## config.mk

```make
export PLATFORM = asap7
export DESIGN_NAME = tile_feeder
export DESIGN_NICKNAME = d
export VERILOG_FILES = /design/src/rtl/tile_feeder_pkg.sv /design/src/rtl/tile_feeder_out_reg.sv /design/src/rtl/tile_feeder.sv
export SDC_FILE = /design/constraint.sdc
export NUM_CORES = 1
export LEC_CHECK = 0
export BUFFER_PORTS_ARGS = -buffer_cell BUFx4_ASAP7_75t_R
export CAP_MARGIN = 20
export CORE_UTILIZATION = 51
export CORNER = TC
export CTS_BUF_LIST = BUFx16f_ASAP7_75t_R
export DETAILED_ROUTE_END_ITERATION = 6
export GPL_TIMING_DRIVEN = 0
export PLACE_DENSITY = 0.81
export SYNTH_ARGS = -nofsm -noshare
export SYNTH_HDL_FRONTEND = slang
export SYNTH_SLANG_ARGS = --single-unit
```

## constraint.sdc

```tcl
# times in ps, capacitances in fF
create_clock -name clock -period 349 [get_ports clock]
set_clock_uncertainty 5 [all_clocks]
set_input_delay 52.35 -clock clock [delete_from_list [all_inputs] [get_ports clock]]
set_output_delay 52.35 -clock clock [all_outputs]
set_load 1 [all_outputs]
```

## src/rtl/tile_feeder_pkg.sv

```systemverilog
// Shared types and constants for the tile_feeder block.
// Optional feature macro: TILE_FEEDER_FLUSH_EN adds a trailing flush beat per command.
package tile_feeder_pkg;

  localparam int unsigned A_W     = 8;
  localparam int unsigned B_W     = 19;
  localparam int unsigned SHIFT_W = 4;

`ifdef TILE_FEEDER_FLUSH_EN
  typedef enum logic [1:0] {
    ST_IDLE    = 2'd0,
    ST_PRELOAD = 2'd1,
    ST_COMPUTE = 2'd2,
    ST_FLUSH   = 2'd3
  } state_t;
`else
  typedef enum logic [1:0] {
    ST_IDLE    = 2'd0,
    ST_PRELOAD = 2'd1,
    ST_COMPUTE = 2'd2
  } state_t;
`endif

  // Per-beat control word presented to the Tile alongside the data
  typedef struct packed {
    logic               propagate;
    logic [SHIFT_W-1:0] shift;
  } ctrl_t;

endpackage

```

## src/rtl/tile_feeder_out_reg.sv

```systemverilog
// Registered Tile-facing output bank: payload loads on 'load', valid strobes for one cycle.
module tile_feeder_out_reg
  import tile_feeder_pkg::*;
#(
  parameter int unsigned DBITS = 32
) (
  input  logic             clock,
  input  logic             reset,
  input  logic             load,
  input  logic [A_W-1:0]   load_a,
  input  logic [B_W-1:0]   load_b,
  input  logic [DBITS-1:0] load_d,
  input  ctrl_t            load_ctrl,
  output logic [A_W-1:0]   a,
  output logic [B_W-1:0]   b,
  output logic [DBITS-1:0] d,
  output ctrl_t            ctrl,
  output logic             valid
);

  // Valid follows the load strobe one cycle later; the Tile has no backpressure
  always_ff @(posedge clock or posedge reset) begin
    if (reset) begin
      valid <= 1'b0;
    end else begin
      valid <= load;
    end
  end

  // Payload and control hold their last beat between loads
  always_ff @(posedge clock or posedge reset) begin
    if (reset) begin
      a    <= '0;
      b    <= '0;
      d    <= '0;
      ctrl <= '0;
    end else if (load) begin
      a    <= load_a;
      b    <= load_b;
      d    <= load_d;
      ctrl <= load_ctrl;
    end
  end

endmodule

```

## src/rtl/tile_feeder.sv

```systemverilog
// Transmit-side driver for a single-PE mesh Tile: one preload beat then len compute beats
// per command, with the propagate bit toggling per command.
// Optional feature macro: TILE_FEEDER_FLUSH_EN appends a zero-data flush beat with
// inverted propagate so the final accumulator leaves the PE before done.
module tile_feeder
  import tile_feeder_pkg::*;
#(
  parameter int unsigned DBITS = 32,
  parameter int unsigned LEN_W = 5
) (
  input  logic               clock,
  input  logic               reset,
  input  logic               cmd_valid,
  output logic               cmd_ready,
  input  logic [SHIFT_W-1:0] cmd_shift,
  input  logic [LEN_W-1:0]   cmd_len,
  input  logic               in_valid,
  output logic               in_ready,
  input  logic [A_W-1:0]     in_a,
  input  logic [B_W-1:0]     in_b,
  input  logic [DBITS-1:0]   in_d,
  output logic [A_W-1:0]     io_out_a_0,
  output logic [B_W-1:0]     io_out_b_0,
  output logic [DBITS-1:0]   io_out_d_0,
  output logic               io_out_control_0_propagate,
  output logic [SHIFT_W-1:0] io_out_control_0_shift,
  output logic               io_out_valid_0,
  output logic               busy,
  output logic               done
);

  state_t             state, state_nxt;
  logic [LEN_W-1:0]   cnt, cnt_nxt;
  logic [LEN_W-1:0]   len_q, len_nxt;
  logic [SHIFT_W-1:0] shift_q, shift_nxt;
  logic               prop_q, prop_nxt;
  logic               done_q, done_nxt;

  logic               ld;
  logic [A_W-1:0]     ld_a;
  logic [B_W-1:0]     ld_b;
  logic [DBITS-1:0]   ld_d;
  ctrl_t              ld_ctrl;
  ctrl_t              out_ctrl;
  logic               last_beat;

  // Handshake readiness depends on state only
  assign cmd_ready = (state == ST_IDLE);
  assign in_ready  = (state == ST_PRELOAD) || (state == ST_COMPUTE);
  assign busy      = (state != ST_IDLE);
  assign done      = done_q;

  // State, command latches, propagate phase and beat counter
  always_ff @(posedge clock or posedge reset) begin
    if (reset) begin
      state   <= ST_IDLE;
      cnt     <= '0;
      len_q   <= '0;
      shift_q <= '0;
      prop_q  <= 1'b0;
      done_q  <= 1'b0;
    end else begin
      state   <= state_nxt;
      cnt     <= cnt_nxt;
      len_q   <= len_nxt;
      shift_q <= shift_nxt;
      prop_q  <= prop_nxt;
      done_q  <= done_nxt;
    end
  end

  // Next-state logic and the beat to be loaded into the output bank
  always_comb begin
    state_nxt         = state;
    cnt_nxt           = cnt;
    len_nxt           = len_q;
    shift_nxt         = shift_q;
    prop_nxt          = prop_q;
    done_nxt          = 1'b0;
    last_beat         = 1'b0;
    ld                = 1'b0;
    ld_a              = '0;
    ld_b              = '0;
    ld_d              = '0;
    ld_ctrl.propagate = prop_q;
    ld_ctrl.shift     = shift_q;

    case (state)
      ST_IDLE: begin
        if (cmd_valid) begin
          shift_nxt = cmd_shift;
          len_nxt   = cmd_len;
          prop_nxt  = ~prop_q;
          cnt_nxt   = '0;
          state_nxt = ST_PRELOAD;
        end
      end

      ST_PRELOAD: begin
        if (in_valid) begin
          ld   = 1'b1;
          ld_d = in_d;
          if (len_q != '0) begin
            state_nxt = ST_COMPUTE;
          end else begin
            last_beat = 1'b1;
          end
        end
      end

      ST_COMPUTE: begin
        if (in_valid) begin
          ld      = 1'b1;
          ld_a    = in_a;
          ld_b    = in_b;
          // cnt tops out at len, which always fits in LEN_W bits
          cnt_nxt = cnt + LEN_W'(1);
          if (cnt == len_q - LEN_W'(1)) begin
            last_beat = 1'b1;
          end
        end
      end

`ifdef TILE_FEEDER_FLUSH_EN
      ST_FLUSH: begin
        // Zero beat with the opposite accumulator selected pushes the result out
        ld                = 1'b1;
        ld_ctrl.propagate = ~prop_q;
        done_nxt          = 1'b1;
        state_nxt         = ST_IDLE;
      end
`endif

      default: begin
        state_nxt = ST_IDLE;
      end
    endcase

    if (last_beat) begin
`ifdef TILE_FEEDER_FLUSH_EN
      state_nxt = ST_FLUSH;
`else
      done_nxt  = 1'b1;
      state_nxt = ST_IDLE;
`endif
    end
  end

  // Registered Tile-facing outputs
  tile_feeder_out_reg #(
    .DBITS (DBITS)
  ) u_out_reg (
    .clock     (clock),
    .reset     (reset),
    .load      (ld),
    .load_a    (ld_a),
    .load_b    (ld_b),
    .load_d    (ld_d),
    .load_ctrl (ld_ctrl),
    .a         (io_out_a_0),
    .b         (io_out_b_0),
    .d         (io_out_d_0),
    .ctrl      (out_ctrl),
    .valid     (io_out_valid_0)
  );

  assign io_out_control_0_propagate = out_ctrl.propagate;
  assign io_out_control_0_shift     = out_ctrl.shift;

endmodule
```

Yosys cells after proc, flatten, opt, wreduce, memory -nomap -nowiden

Cells that the tools add are included.

Register bits: 83
Input port bits: 72
Output and inout bits: 69
Logic and storage cells: 55

Add/sub/neg operators: 2
Equality and inequality tests: 9
Mux-type cells: 22
Bitwise operators: 1
Reductions and logical operators: 9

Operators with widths:

| cell                  | number |
|---|---|
| $mux W32              | 2 |
| $mux W19              | 2 |
| $mux W8               | 2 |
| $mux W5               | 2 |
| $pmux W5 S2           | 1 |
| $mux W2               | 4 |
| $mux W1               | 7 |
| $ne A2 B2 Y1 const B  | 3 |
| $ne A3 B2 Y1 const B  | 2 |
| $pmux W2 S3           | 1 |
| $add A5 B1 Y5 const B | 1 |
| $eq A5 B5 Y1          | 1 |
| $reduce_bool A5 Y1    | 1 |
| $sub A5 B1 Y5 const B | 1 |
| $reduce_and A4 Y1     | 1 |
| $reduce_bool A2 Y1    | 2 |
| $ne A3 B3 Y1 const B  | 1 |
| $reduce_and A3 Y1     | 1 |
| $eq A2 B1 Y1 const B  | 1 |
| $eq A2 B2 Y1 const B  | 1 |
| $logic_not A2 Y1      | 1 |
| $pmux W1 S2           | 1 |
| $reduce_and A2 Y1     | 1 |
| $reduce_or A2 Y1      | 1 |
| 2 further kinds       | 2 |

Longest topological paths before layout

Gate-level depths: netlist of run 1.

Word-level depth: 7
Depth in mapped cells: 6

Modules after synthesis

Synthesis of run 1 repeated with hierarchy kept, for this count alone.

Cells, all modules: 504
Area total of the unflattened synthesis: 64.589 um^2

Modules (own cells, without submodules):

| module              | times used | cells each | area an instance (um^2) |
|---|---|---|---|
| tile_feeder_out_reg | 1          | 338        | 44.163 |
| tile_feeder         | 1          | 166        | 20.427 |

Worst setup path after synthesis of run 1

Ideal clock, no wire load.

Kind: register to register
From: register state[0]
To: register cnt[3]
Library setup time: 18.8 ps
Arrival time: 231.4 ps
Path slack: 93.8 ps
Cell stages (with the launch flop): 6
Path through: DFFASRHQNx1 -> INVx2 -> OR3x1 -> OR4x1 -> XOR2x2 -> AND2x2

Cells in the longest elaborated chain, start to end: 3
Elaborated cells between the ends (all ways): 7

Ends and longest elaborated chain:

| item                                                                | line              | RTL |
|---|---|---|
| start: declaration                                                  | tile_feeder.sv:32 | `state_t state, state_nxt;` |
| start signal: assignment                                            | tile_feeder.sv:63 | `state <= state_nxt;` |
| $eq A2 B2 Y1 / $logic_not A2 Y1 (equally long branches)             | tile_feeder.sv:88 | `case (state)` |
| $ne A2 B2 Y1 (no line) / $reduce_bool A2 Y1 (equally long branches) | -                 |  |
| $reduce_and A3 Y1 (no line)                                         | -                 |  |
| end signal: assignment                                              | tile_feeder.sv:64 | `cnt <= cnt_nxt;` |
| end: declaration                                                    | tile_feeder.sv:33 | `logic [LEN_W-1:0] cnt, cnt_nxt;` |

Several ways; a longest one is shown, not always the timed one.
A chain may end at the register's enable or synchronous reset.

Final worst setup path of run 1

Same ends and word-level chain as after synthesis.

==> results of run 1 <==
## per-stage QoR
step,area (sq um),setup slack (ps),cells
2_1_floorplan,54.9,74.4,394
6_report,75.0,72.8,621
5_1_grt,75.0,67.5,621
3_5_place_dp,71.7,79.1,607
3_3_place_gp,71.3,-3.06,606
4_1_cts,75.0,76.1,621
## cells in the final DEF (no fill, tap or decap), types with 2 or more instances in the layout
cell type	count
AO32x1	27
TIEHIx1	83
AO21x1	6
OA211x2	3
AND3x1	6
AND2x2	6
OA21x2	14
AND5x1	2
BUFx3	2
BUFx4	140
INVx3	3
OR3x1	3
BUFx2	16
XNOR2x2	3
INVx2	4
NAND2x1	14
AO22x1	32
DFFASRHQNx1	83
INVx4	2
XOR2x2	6
INVx1	74
BUFx16f	9
AOI21x1	2
NOR2x1	2
## critical path: stages (launching register included)
cell	delay, ps
DFFASRHQNx1	78
INVx2	17
OR3x1	41
OR4x1	55
XOR2x2	41
AND2x2	19
## registers in the layout (all words and copies together) (netlist names)
| signal | cells |
|---|---|
| cnt | 5 |
| done | 1 |
| len_q | 5 |
| prop_q | 1 |
| shift_q | 4 |
| state | 2 |
| u_out_reg.a | 8 |
| u_out_reg.b | 19 |
| u_out_reg.ctrl | 5 |
| u_out_reg.d | 32 |
| u_out_reg.valid | 1 |
## power groups by stage
stage / Clock (mW) / Sequential, mW / Combinational (mW)
after global routing: 0.307 / 0.474 / 0.591
after CTS: 0.298 / 0.468 / 0.566
after floorplan: 0 / 0.466 / 0.330
after global placement: 0 / 0.471 / 0.553
after detailed placement: 0 / 0.472 / 0.563
final: 0.296 / 0.467 / 0.562
## cell type report
type,count,area (sq um)
multi-input combinational,132,15.0
tap,72,2.10
clock buffer,9,2.89
clock inverter,5,0.379
inverter,78,3.48
fill,487,22.1
buffer,18,1.34
sequential,83,31.5
tie,83,3.63
timing repair buffer,141,14.7
## metal layers
| layer | track usage (%) | vias up |
|---|---|---|
| M6 | 0 | 0 |
| M3 | 18.5 | 314 |
| M7 | 0 | - |
| M1 | - | 1420 |
| M2 | 21.8 | 2066 |
| M4 | 3.42 | 80 |
| M5 | 3.96 | 0 |
## how the worst max path moves through the flow
stage / cells past startpoint / slack, ps / to
6_report: 5 / 73 / cnt[3]$_DFFE_PP0P_
5_1_grt: 5 / 68 / cnt[3]$_DFFE_PP0P_
4_1_cts: 5 / 76 / cnt[3]$_DFFE_PP0P_
3_5_place_dp: 5 / 79 / cnt[3]$_DFFE_PP0P_
3_3_place_gp: 2 / -3 / u_out_reg.a[2]$_DFFE_PP0P_
2_1_floorplan: 1 / 74 / cnt[0]$_DFFE_PP0P_
## logic make-up after synthesis
logic type                after synthesis  share of synthesized area, %
and+or+nand+nor                        37                          6.73
other                                   1                        0.0853
AOI/OAI and AO/OA                      86                          19.7
buffers and inverters                  96                          9.35
xor gates and xnor gates                9                          2.81
DFF                                    83                          61.3
==> metrics, run 1 <==
largest net degree at the start of global routing=47; unique cell type count in the Yosys netlist=26; DR iter-0 viols=86; highest metal used=M5; Synth Cell Area=51.3 sq um; R2R depth=5; Post-synth ARST share=100%; Req. time, crit path=about 370 ps; pwr dens=17,700 nW/um^2; GR Overflow Total=0; WHS=28.5 ps; Num Clock Sinks=83; CP Launch Point=state[0]$_DFFE_PP0P_; normalized max-slew margin=between 60% and 70%; Gate power share=a little over two fifths; sequential share of the synthesized area=61.3%; Seq cells post-synth=slightly above 80; M4 wire length=around 140 um; Crit. End Element=register; Sum Neg Setup Slack=0 ps; min cycle time layout=about 280 ps; global-route wire length before repair=1.83 mm; unrepaired setup endpoints after global routing=false; top_reg_cell synth=DFFASRHQNx1; Clk pin slew, worst setup/hold paths=11 ps; final period utilization=slightly below 80%; switch share=a little under a third; Hold Path Depth=2; flop2flop setup slack=73 ps; Post-CTS Repair Setup Buffers=0; R2R Path Start=state[0]$_DFFE_PP0P_; CTS tree=built; clock share of power=22.3%; RePlAce Congestion=between 0.5 and 0.6; Clock Latency Late Sink=46 ps; share of cells above drive strength 1=~38%; starting density of the core=52.8%; num ports=141; overall die height=12.0 um; critical-path maximum fanout=6; CP arrival=299 ps; Leak=54.2 nW; Port Buffers=140; reg2reg end=cnt[3]$_DFFE_PP0P_; via count=3,880; Max VDD drop=roughly 6.3 mV; vias in the first global route=~3,700; Layout Nets=just over 600; Antenna diodes=0; setup violators final=0; Worst Hold Class=primary input to register; hold_buf cts=0; critical path class=register to register; syn avg cell area=0.164 sq um; run status=finished clean; ANT nets after route=0; Startpoint Class=register; Final Max Slew Viols=0; Reg power frac=35.3%; Core Area=97.1 sq um; Worst-Margin Slew=115 ps; hold endpoint=u_out_reg.d[5]$_DFFE_PP0P_; Yosys warnings=1; HPWL Detailed=880 um; final WL=1.13 mm; top-count cell post-synth=DFFASRHQNx1; Post-Syn Instances=312; post-synth top area cell=DFFASRHQNx1; M2 wire length=387 um; Final Hold Vio Count=0; P_int=about 920 uW; post-layout util=77.3%; commonest cells in the netlist=DFFASRHQNx1 (83), INVx1 (75), AO22x1 (32); clk buf depth=2; f_max=roughly 3600 MHz; Syn-to-layout area delta=46.2%; total power=about 1.3 mW; drt wl/cell=approximately 1.8 um; DRC viols=0; Die Span X=12.0 um; drt first pass iters=4; H-tree levels=3; # Max-Cap Violations=0; post-CTS resize count=0; Vias/cell=6.25; ranking of synthesized cells by area=DFFASRHQNx1 (61%), AO22x1 (8.2%), INVx1 (6.4%), AO32x1 (6.1%), OA21x2 (2.8%); Die ar.=145 sq um; row count=36; Total GRT Usage=just under 10%; Detail Route M3 WL=532 um; clk root buf=BUFx16f; P_sw=408 uW; cts bufs inserted=9; Yosys top cell area share=61.3%; HP Start=in_d[5]
Note: power is estimated with default switching activity, not from simulation.
==> inputs of run 2 (changes only) <==
- ABC_AREA: default -> 1
- CORE_UTILIZATION: 51 -> 47
- PLACE_DENSITY: 0.81 -> 0.78
- clock period: 349 -> 240 ps (I/O delays scaled with it)
==> run 2 against run 1 <==
The run now ends with setup timing unresolved. Sequential share of layout area decreased by 2.5 points. Die area up 11%. Global-route usage is 0.62 points lower. Core utilization decreased by 5.6 points.
==> metrics, run 2 <==
Max VDD drop=11.1 mV (was 6.28 mV); Yosys top cell area share=59.0% (was 61.3%); Die ar.=160 sq um (was 145 sq um); final setup margin=-17.1 ps (was 72.8 ps); Clock Latency Late Sink=48 ps (was 46 ps); reg2reg end=cnt[2]$_DFFE_PP0P_ (was cnt[3]$_DFFE_PP0P_); Post-Syn Instances=330 (was 312); Post-Place Cell Area=73.9 sq um (was 71.7 sq um); most frequent cells in the layout=BUFx4 (137), DFFASRHQNx1 (83), TIEHIx1 (83), INVx1 (79), AO32x1 (59) (was BUFx4 (140), DFFASRHQNx1 (83), TIEHIx1 (83), INVx1 (74), AO22x1 (32)); syn avg cell area=0.162 sq um (was 0.164 sq um); Core Area=111 sq um (was 97.1 sq um); Vias/cell=6.26 (was 6.25); CP arrival=278 ps (was 299 ps); clk root buf=BUFx16f (unchanged); cts bufs inserted=9 (unchanged); final period utilization=107% (was 79.1%); flop2flop setup slack=-17 ps (was 73 ps); Largest regs=u_out_reg.d: 32 flops, u_out_reg.b: 19 flops, u_out_reg.a: 8 flops (unchanged); ranking of synthesized cells by area=DFFASRHQNx1 (59%), AO32x1 (13%), INVx1 (6.6%), BUFx12f (3.0%), NOR2x1 (2.8%) (was DFFASRHQNx1 (61%), AO22x1 (8.2%), INVx1 (6.4%), AO32x1 (6.1%), OA21x2 (2.8%)); max FFs per register=32 (unchanged); Synth Cell Area=53.3 sq um (was 51.3 sq um); via count=4,190 (was 3,880); DRC viols=0 (unchanged); Num Clock Sinks=83 (unchanged); final WL=1.19 mm (was 1.13 mm); Final Max Slew Viols=0 (unchanged); Port Buffers=140 (unchanged); Startpoint Class=register (unchanged); crit path cell chain=BUFx3 -> AND3x4 -> NOR2x2 -> OR3x1 -> NAND2x1 -> AND3x1 (was INVx2 -> OR3x1 -> OR4x1 -> XOR2x2 -> AND2x2); Post-synth ARST share=100% (unchanged); setup violators final=71 (was 0); R2R Path Start=state[0]$_DFFE_PP0P_ (unchanged); # Max-Cap Violations=0 (unchanged); H-tree levels=3 (unchanged); unrepaired setup endpoints after global routing=true (was false); unique cell type count in the Yosys netlist=24 (was 26); total power=2.02 mW (was 1.32 mW); Inst Count DP=631 (was 607); row count=39 (was 36); Worst Hold Class=primary input to register (unchanged); overall die height=12.7 um (was 12.0 um); R2R depth=6 (was 5); min cycle time layout=257 ps (was 276 ps); Sum Neg Setup Slack=-909 ps (was 0 ps); P_int=1.37 mW (was 917 uW); top_reg_cell synth=DFFASRHQNx1 (unchanged); largest net degree at the start of global routing=43 (was 47); HPWL Detailed=890 um (was 880 um); final non-filler cell total=669 (was 621); Reg power frac=31.6% (was 35.3%); CTS tree=built (unchanged); slowest cell delay on critical path=78 ps (about the same); drt first pass iters=4 (unchanged); worst path bufs/invs=1 (unchanged); clock share of power=21.5% (was 22.3%); top-count cell post-synth=DFFASRHQNx1 (unchanged); Crit path depth=6 (was 5); slowest stage cell on the critical path=DFFASRHQNx1 (unchanged); num ports=141 (unchanged); Worst Setup EP=cnt[2]$_DFFE_PP0P_ (was cnt[3]$_DFFE_PP0P_); post-synth top area cell=DFFASRHQNx1 (unchanged); Worst-Margin Slew=147 ps (was 115 ps); GR Overflow Total=0 (unchanged); commonest cells in the netlist=DFFASRHQNx1 (83), INVx1 (80), AO32x1 (59) (was DFFASRHQNx1 (83), INVx1 (75), AO22x1 (32)); worst slack at placement=-49.8 ps (was 79.1 ps); Req. time, crit path=261 ps (was 372 ps); vias in the first global route=3,872 (was 3,666); starting density of the core=47.8% (was 52.8%); critical-path maximum fanout=4 (was 6); hold_buf cts=0 (unchanged); ANT nets after route=0 (unchanged); Final Hold Vio Count=0 (unchanged); drt wl/cell=1.77 um (was 1.81 um); Die Span X=12.7 um (was 12.0 um); normalized max-slew margin=54.0% (was 64.2%); Gate power share=46.9% (was 42.4%); CP delay by family, top=simple AND/OR/NAND/NOR gates (unchanged); failing checks=setup timing; switch share=32.1% (was 30.8%); Leak=61.4 nW (was 54.2 nW); critical path class=register to register (unchanged); Clk pin slew, worst setup/hold paths=11 ps (about the same); most common cell after layout, fill and taps aside=BUFx4 (unchanged); Layout Nets=658 (was 618); pwr dens=25,300 nW/um^2 (was 17,700 nW/um^2); run status=complete, but fails checks (was finished clean); Crit. End Element=register (unchanged); Seq cells post-synth=83 (unchanged); Total GRT Usage=9.02% (was 9.64%); sequential share of the synthesized area=59.0% (was 61.3%); share of cells above drive strength 1=37.9% (was 38.4%); f_max=3890 MHz (was 3620 MHz); Syn-to-layout area delta=49.7% (was 46.2%); Antenna diodes=0 (unchanged); Post-Layout Inst Area=79.8 sq um (was 75.0 sq um); CP Launch Point=state[0]$_DFFE_PP0P_ (unchanged); global-route wire length before repair=1.88 mm (was 1.83 mm); DR iter-0 viols=68 (was 86); P_sw=648 uW (was 408 uW); RePlAce Congestion=0.512 (was 0.524); Largest Register=u_out_reg.d (unchanged); clk buf depth=2 (unchanged); Yosys warnings=1 (unchanged)
==> run 2: cell count changes in the layout (fill, tap and decap cells not counted), moves of 5 or more <==
cell / delta
AO22x1: -32
AO32x1: +32
BUFx3: +18
NOR2x1: +13
OA21x2: -11
AO21x1: +10
BUFx12f: +6
INVx1: +5
NOR2x2: +5
OAI21x1: +5
==> run 2: cell type report <==
cell class / count / area, sq um
fillers: 556 / 31.6
flip-flops and latches: 83 / 31.5
repair buffers: 163 / 16.8
multi-input cells: 141 / 15.6
inverters: 83 / 3.78
tie cells: 83 / 3.63
clock buffers: 9 / 2.89
plain buffers: 22 / 2.86
well taps: 78 / 2.27
clock inverters: 7 / 0.467
==> run 2: per-layer routing <==
layer,routed length [um],GRT usage [%]
M7,0,0
M5,62,3.47
M6,0,0
M3,584,17.5
M4,123,3.07
M2,416,20.7
==> run 2: power by group through the flow <==
stage / Combinational (mW) / Sequential [mW] / Clock (mW)
2_1_floorplan: 0.549 / 0.645 / 0
3_3_place_gp: 0.840 / 0.651 / 0
3_5_place_dp: 0.853 / 0.653 / 0
4_1_cts: 0.925 / 0.638 / 0.436
5_1_grt: 0.990 / 0.645 / 0.450
6_report: 0.946 / 0.637 / 0.433
==> run 2: worst min-delay path by stage <==
stage / to / start / cells past startpoint / slack (ps)
final: len_q[3]$_DFFE_PP0P_ / cmd_len[3] / 2 / 11
after global routing: len_q[3]$_DFFE_PP0P_ / cmd_len[3] / 2 / 10
after CTS: len_q[3]$_DFFE_PP0P_ / cmd_len[3] / 2 / 9
after detailed placement: u_out_reg.d[10]$_DFFE_PP0P_ / u_out_reg.d[10]$_DFFE_PP0P_ / 2 / 63
after global placement: u_out_reg.d[20]$_DFFE_PP0P_ / u_out_reg.d[20]$_DFFE_PP0P_ / 2 / 62
after floorplan: len_q[0]$_DFFE_PP0P_ / cmd_len[0] / 1 / 39
==> run 2: cell families after synthesis <==
group                  synth area share, %
buffers and inverters                 12.1
AND/OR/NAND/NOR                       8.83
other                               0.0820
XOR/XNOR                              1.20
AO/OA/AOI/OAI                         18.7
flip-flops                            59.0
==> run 2: timing repair <==
item                                    CTS  global route
cloned                                    0             0
resized for setup                        11             7
setup buffers                            15             7
endpoints found under the setup margin   72            74
pin swaps                                14            12
==> run 2: through the flow <==
stage | utilization (%) | hold slack [ps]
final | 71.6 | 10.9
after global routing | 71.6 | 9.76
after CTS | 70.9 | 9.45
after detailed placement | 66.4 | 62.6
after global placement | 65.9 | 62.0
after floorplan | - | 38.9
==> inputs of run 3 (changes only) <==
- ABC_AREA: 1 -> default
- CORE_UTILIZATION: 47 -> 46
- TNS_END_PERCENT: default -> 30
==> run 3 against run 2 <==
Cell count is 4.5% lower. Combinational power fell by 4.7%. Register-to-register slack gained 4 ps. Final area shrank 3.2%. Critical endpoint is now cnt[3]$_DFFE_PP0P_. Highest routed layer unchanged. Power is 0.92% lower. Critical path type unchanged. Worst hold slack got worse by 6.8 ps. Worst setup slack gained 4.4 ps. Clock power is 3% lower. First-iteration DRC count increased by 37%. Via count decreased by 6.8%. Largest power group unchanged. The flow still finishes with violations (setup timing). Clock-buffer cell count unchanged. Die area shrank 1.4%.
==> metrics, run 3 (synthesis gave the netlist of run 1 again) <==
critical path class=register to register (unchanged); DR iter-0 viols=93 (was 68); Crit. End Element=register (unchanged); failing checks=setup timing (unchanged); clk root buf=BUFx16f (unchanged); drt wl/cell=1.79 um (was 1.77 um); Antenna diodes=0 (unchanged); final WL=1.15 mm (was 1.19 mm); pwr dens=25,800 nW/um^2 (was 25,300 nW/um^2); Num Clock Sinks=83 (unchanged); Worst Hold Class=primary input to async pin (was primary input to register); clk buf depth=2 (unchanged); setup violators final=37 (was 71); CTS tree=built (unchanged); crit path cell chain=INVx2 -> OR3x1 -> OR4x1 -> XOR2x2 -> AND2x2 (was BUFx3 -> AND3x4 -> NOR2x2 -> OR3x1 -> NAND2x1 -> AND3x1); final period utilization=105% (was 107%); R2R Path Start=state[0]$_DFFE_PP0P_ (unchanged); final setup margin=-12.7 ps (was -17.1 ps); Clk pin slew, worst setup/hold paths=11 ps (about the same); Final Hold Vio Count=0 (unchanged); Clock Latency Late Sink=47 ps (was 48 ps); slowest cell delay on critical path=75 ps (was 78 ps); cts bufs inserted=9 (unchanged); Worst-Margin Slew=59.4 ps (was 147 ps); Startpoint Class=register (unchanged); vias in the first global route=3,742 (was 3,872); drt first pass iters=4 (unchanged); unrepaired setup endpoints after global routing=true (unchanged); Vias/cell=6.11 (was 6.26); flop2flop setup slack=-13 ps (was -17 ps); max FFs per register=32 (unchanged); Req. time, crit path=263 ps (was 261 ps); critical-path maximum fanout=5 (was 4); Max VDD drop=11.3 mV (was 11.1 mV); Gate power share=45.2% (was 46.9%); run status=complete, but fails checks (unchanged); Die ar.=158 sq um (was 160 sq um); fill cell count=552 (was 556); f_max=3960 MHz (was 3890 MHz); P_sw=602 uW (was 648 uW); Reg power frac=33.8% (was 31.6%); via count=3,904 (was 4,190); total power=2.00 mW (was 2.02 mW); largest net degree at the start of global routing=36 (was 43); hold_buf cts=0 (unchanged); most frequent cells in the layout=BUFx4 (139), DFFASRHQNx1 (83), TIEHIx1 (83), INVx1 (75), AO22x1 (32) (was BUFx4 (137), DFFASRHQNx1 (83), TIEHIx1 (83), INVx1 (79), AO32x1 (59)); Post-Layout Inst Area=77.3 sq um (was 79.8 sq um); starting density of the core=47.5% (was 47.8%); normalized max-slew margin=81.4% (was 54.0%); Syn-to-layout area delta=50.6% (was 49.7%); H-tree levels=3 (unchanged); global-route wire length before repair=1.82 mm (was 1.88 mm); row count=38 (was 39); DRC viols=0 (unchanged); Die Span X=12.6 um (was 12.7 um); RePlAce Congestion=0.543 (was 0.512); # Max-Cap Violations=0 (unchanged); CP Launch Point=state[0]$_DFFE_PP0P_ (unchanged); Leak=58.4 nW (was 61.4 nW); num ports=141 (unchanged); overall die height=12.6 um (was 12.7 um); CP arrival=276 ps (was 278 ps); Largest regs=u_out_reg.d: 32 flops, u_out_reg.b: 19 flops, u_out_reg.a: 8 flops (unchanged); Largest Register=u_out_reg.d (unchanged); Total GRT Usage=8.87% (was 9.02%); final non-filler cell total=639 (was 669); slowest stage cell on the critical path=DFFASRHQNx1 (unchanged); Final Max Slew Viols=0 (unchanged); Post-Place Cell Area=72.1 sq um (was 73.9 sq um); Layout Nets=631 (was 658); ANT nets after route=0 (unchanged); P_int=1.40 mW (was 1.37 mW); HPWL Detailed=875 um (was 890 um); Inst Count DP=612 (was 631); Core Area=108 sq um (was 111 sq um); switch share=30.1% (was 32.1%); share of cells above drive strength 1=40.0% (was 37.9%); Port Buffers=140 (unchanged); min cycle time layout=253 ps (was 257 ps); GR Overflow Total=0 (unchanged); clock share of power=21.0% (was 21.5%); most common cell after layout, fill and taps aside=BUFx4 (unchanged)
run 3: cell types whose count changed in the layout (fill, tap and decap cells not counted), sizes merged, moves of 4 or more:
cell | before | now
AO22 | 0 | 32
AO32 | 59 | 27
NOR2 | 20 | 2
BUF | 194 | 181
OA21 | 3 | 14
AO21 | 16 | 7
INV | 90 | 84
OAI21 | 6 | 1
AOI21 | 6 | 2
NAND2 | 11 | 15
NAND3 | 4 | 0
run 3: power groups by stage:
| stage | logic, mW | clock network, mW | registers (mW) |
|---|---|---|---|
| 3_5_place_dp | 0.818 | 0 | 0.686 |
| 5_1_grt | 0.947 | 0.439 | 0.685 |
| 3_3_place_gp | 0.804 | 0 | 0.685 |
| 6_report | 0.902 | 0.420 | 0.675 |
| 2_1_floorplan | 0.480 | 0 | 0.677 |
| 4_1_cts | 0.868 | 0.425 | 0.676 |
run 3: through the flow:
stage,setup WS (ps),setup TNS (ps),utilization (%),hold WS (ps)
final,-12.7,-142,71.5,4.16
after global routing,-16.9,-378,71.5,3.68
after CTS,-15.5,-85.6,70.6,4.29
after detailed placement,-27.6,-380,66.7,53.0
after global placement,-24.3,-323,66.1,62.0
after floorplan,-15.2,-37.1,-,37.7
run 3: cell type report:
class,instances,area [sq um],area share [%]
inverters,78,3.50,4.53
repair buffers,155,16.3,21.1
clock inverters,6,0.335,0.434
well taps,76,2.22,2.87
tie cells,83,3.63,4.70
clock buffers,9,2.89,3.74
plain buffers,17,1.95,2.53
flip-flops and latches,83,31.5,40.7
multi-input cells,132,15.0,19.4
run 3: final timing paths:
check                                              endpoint  depth (start not counted)
worst min register to register   u_out_reg.a[4]$_DFFE_PP0P_                          2
worst max-delay path                     cnt[3]$_DFFE_PP0P_                          5
min in group clock              u_out_reg.d[21]$_DFFE_PP0P_                          2
worst min-delay path             u_out_reg.d[1]$_DFFE_PP0P_                          2
max in group asynchronous       u_out_reg.b[18]$_DFFE_PP0P_                          4
worst max register to register           cnt[3]$_DFFE_PP0P_                          5
run 3: worst max-delay path: cells and delay by family, from the launching register on:
family | cells | cell delay (ps)
xor gates and xnor gates | 1 | 38
DFF | 1 | 74
buffers and inverters | 1 | 16
and+or+nand+nor | 3 | 100
run 3: metal layers:
metal / track usage, % / routed length, um
M2: 17.9 / 388
M3: 17.9 / 573
M5: 5.19 / 90
M7: 0 / 0
M6: 0 / 0
M4: 2.84 / 95
run 3: timing repair:
item                                    4_1_cts  5_1_grt
pin swaps                                     7       21
gates resized for setup                      17       12
setup buffers                                 7        4
cloned                                        0        2
endpoints found under the setup margin       33       68
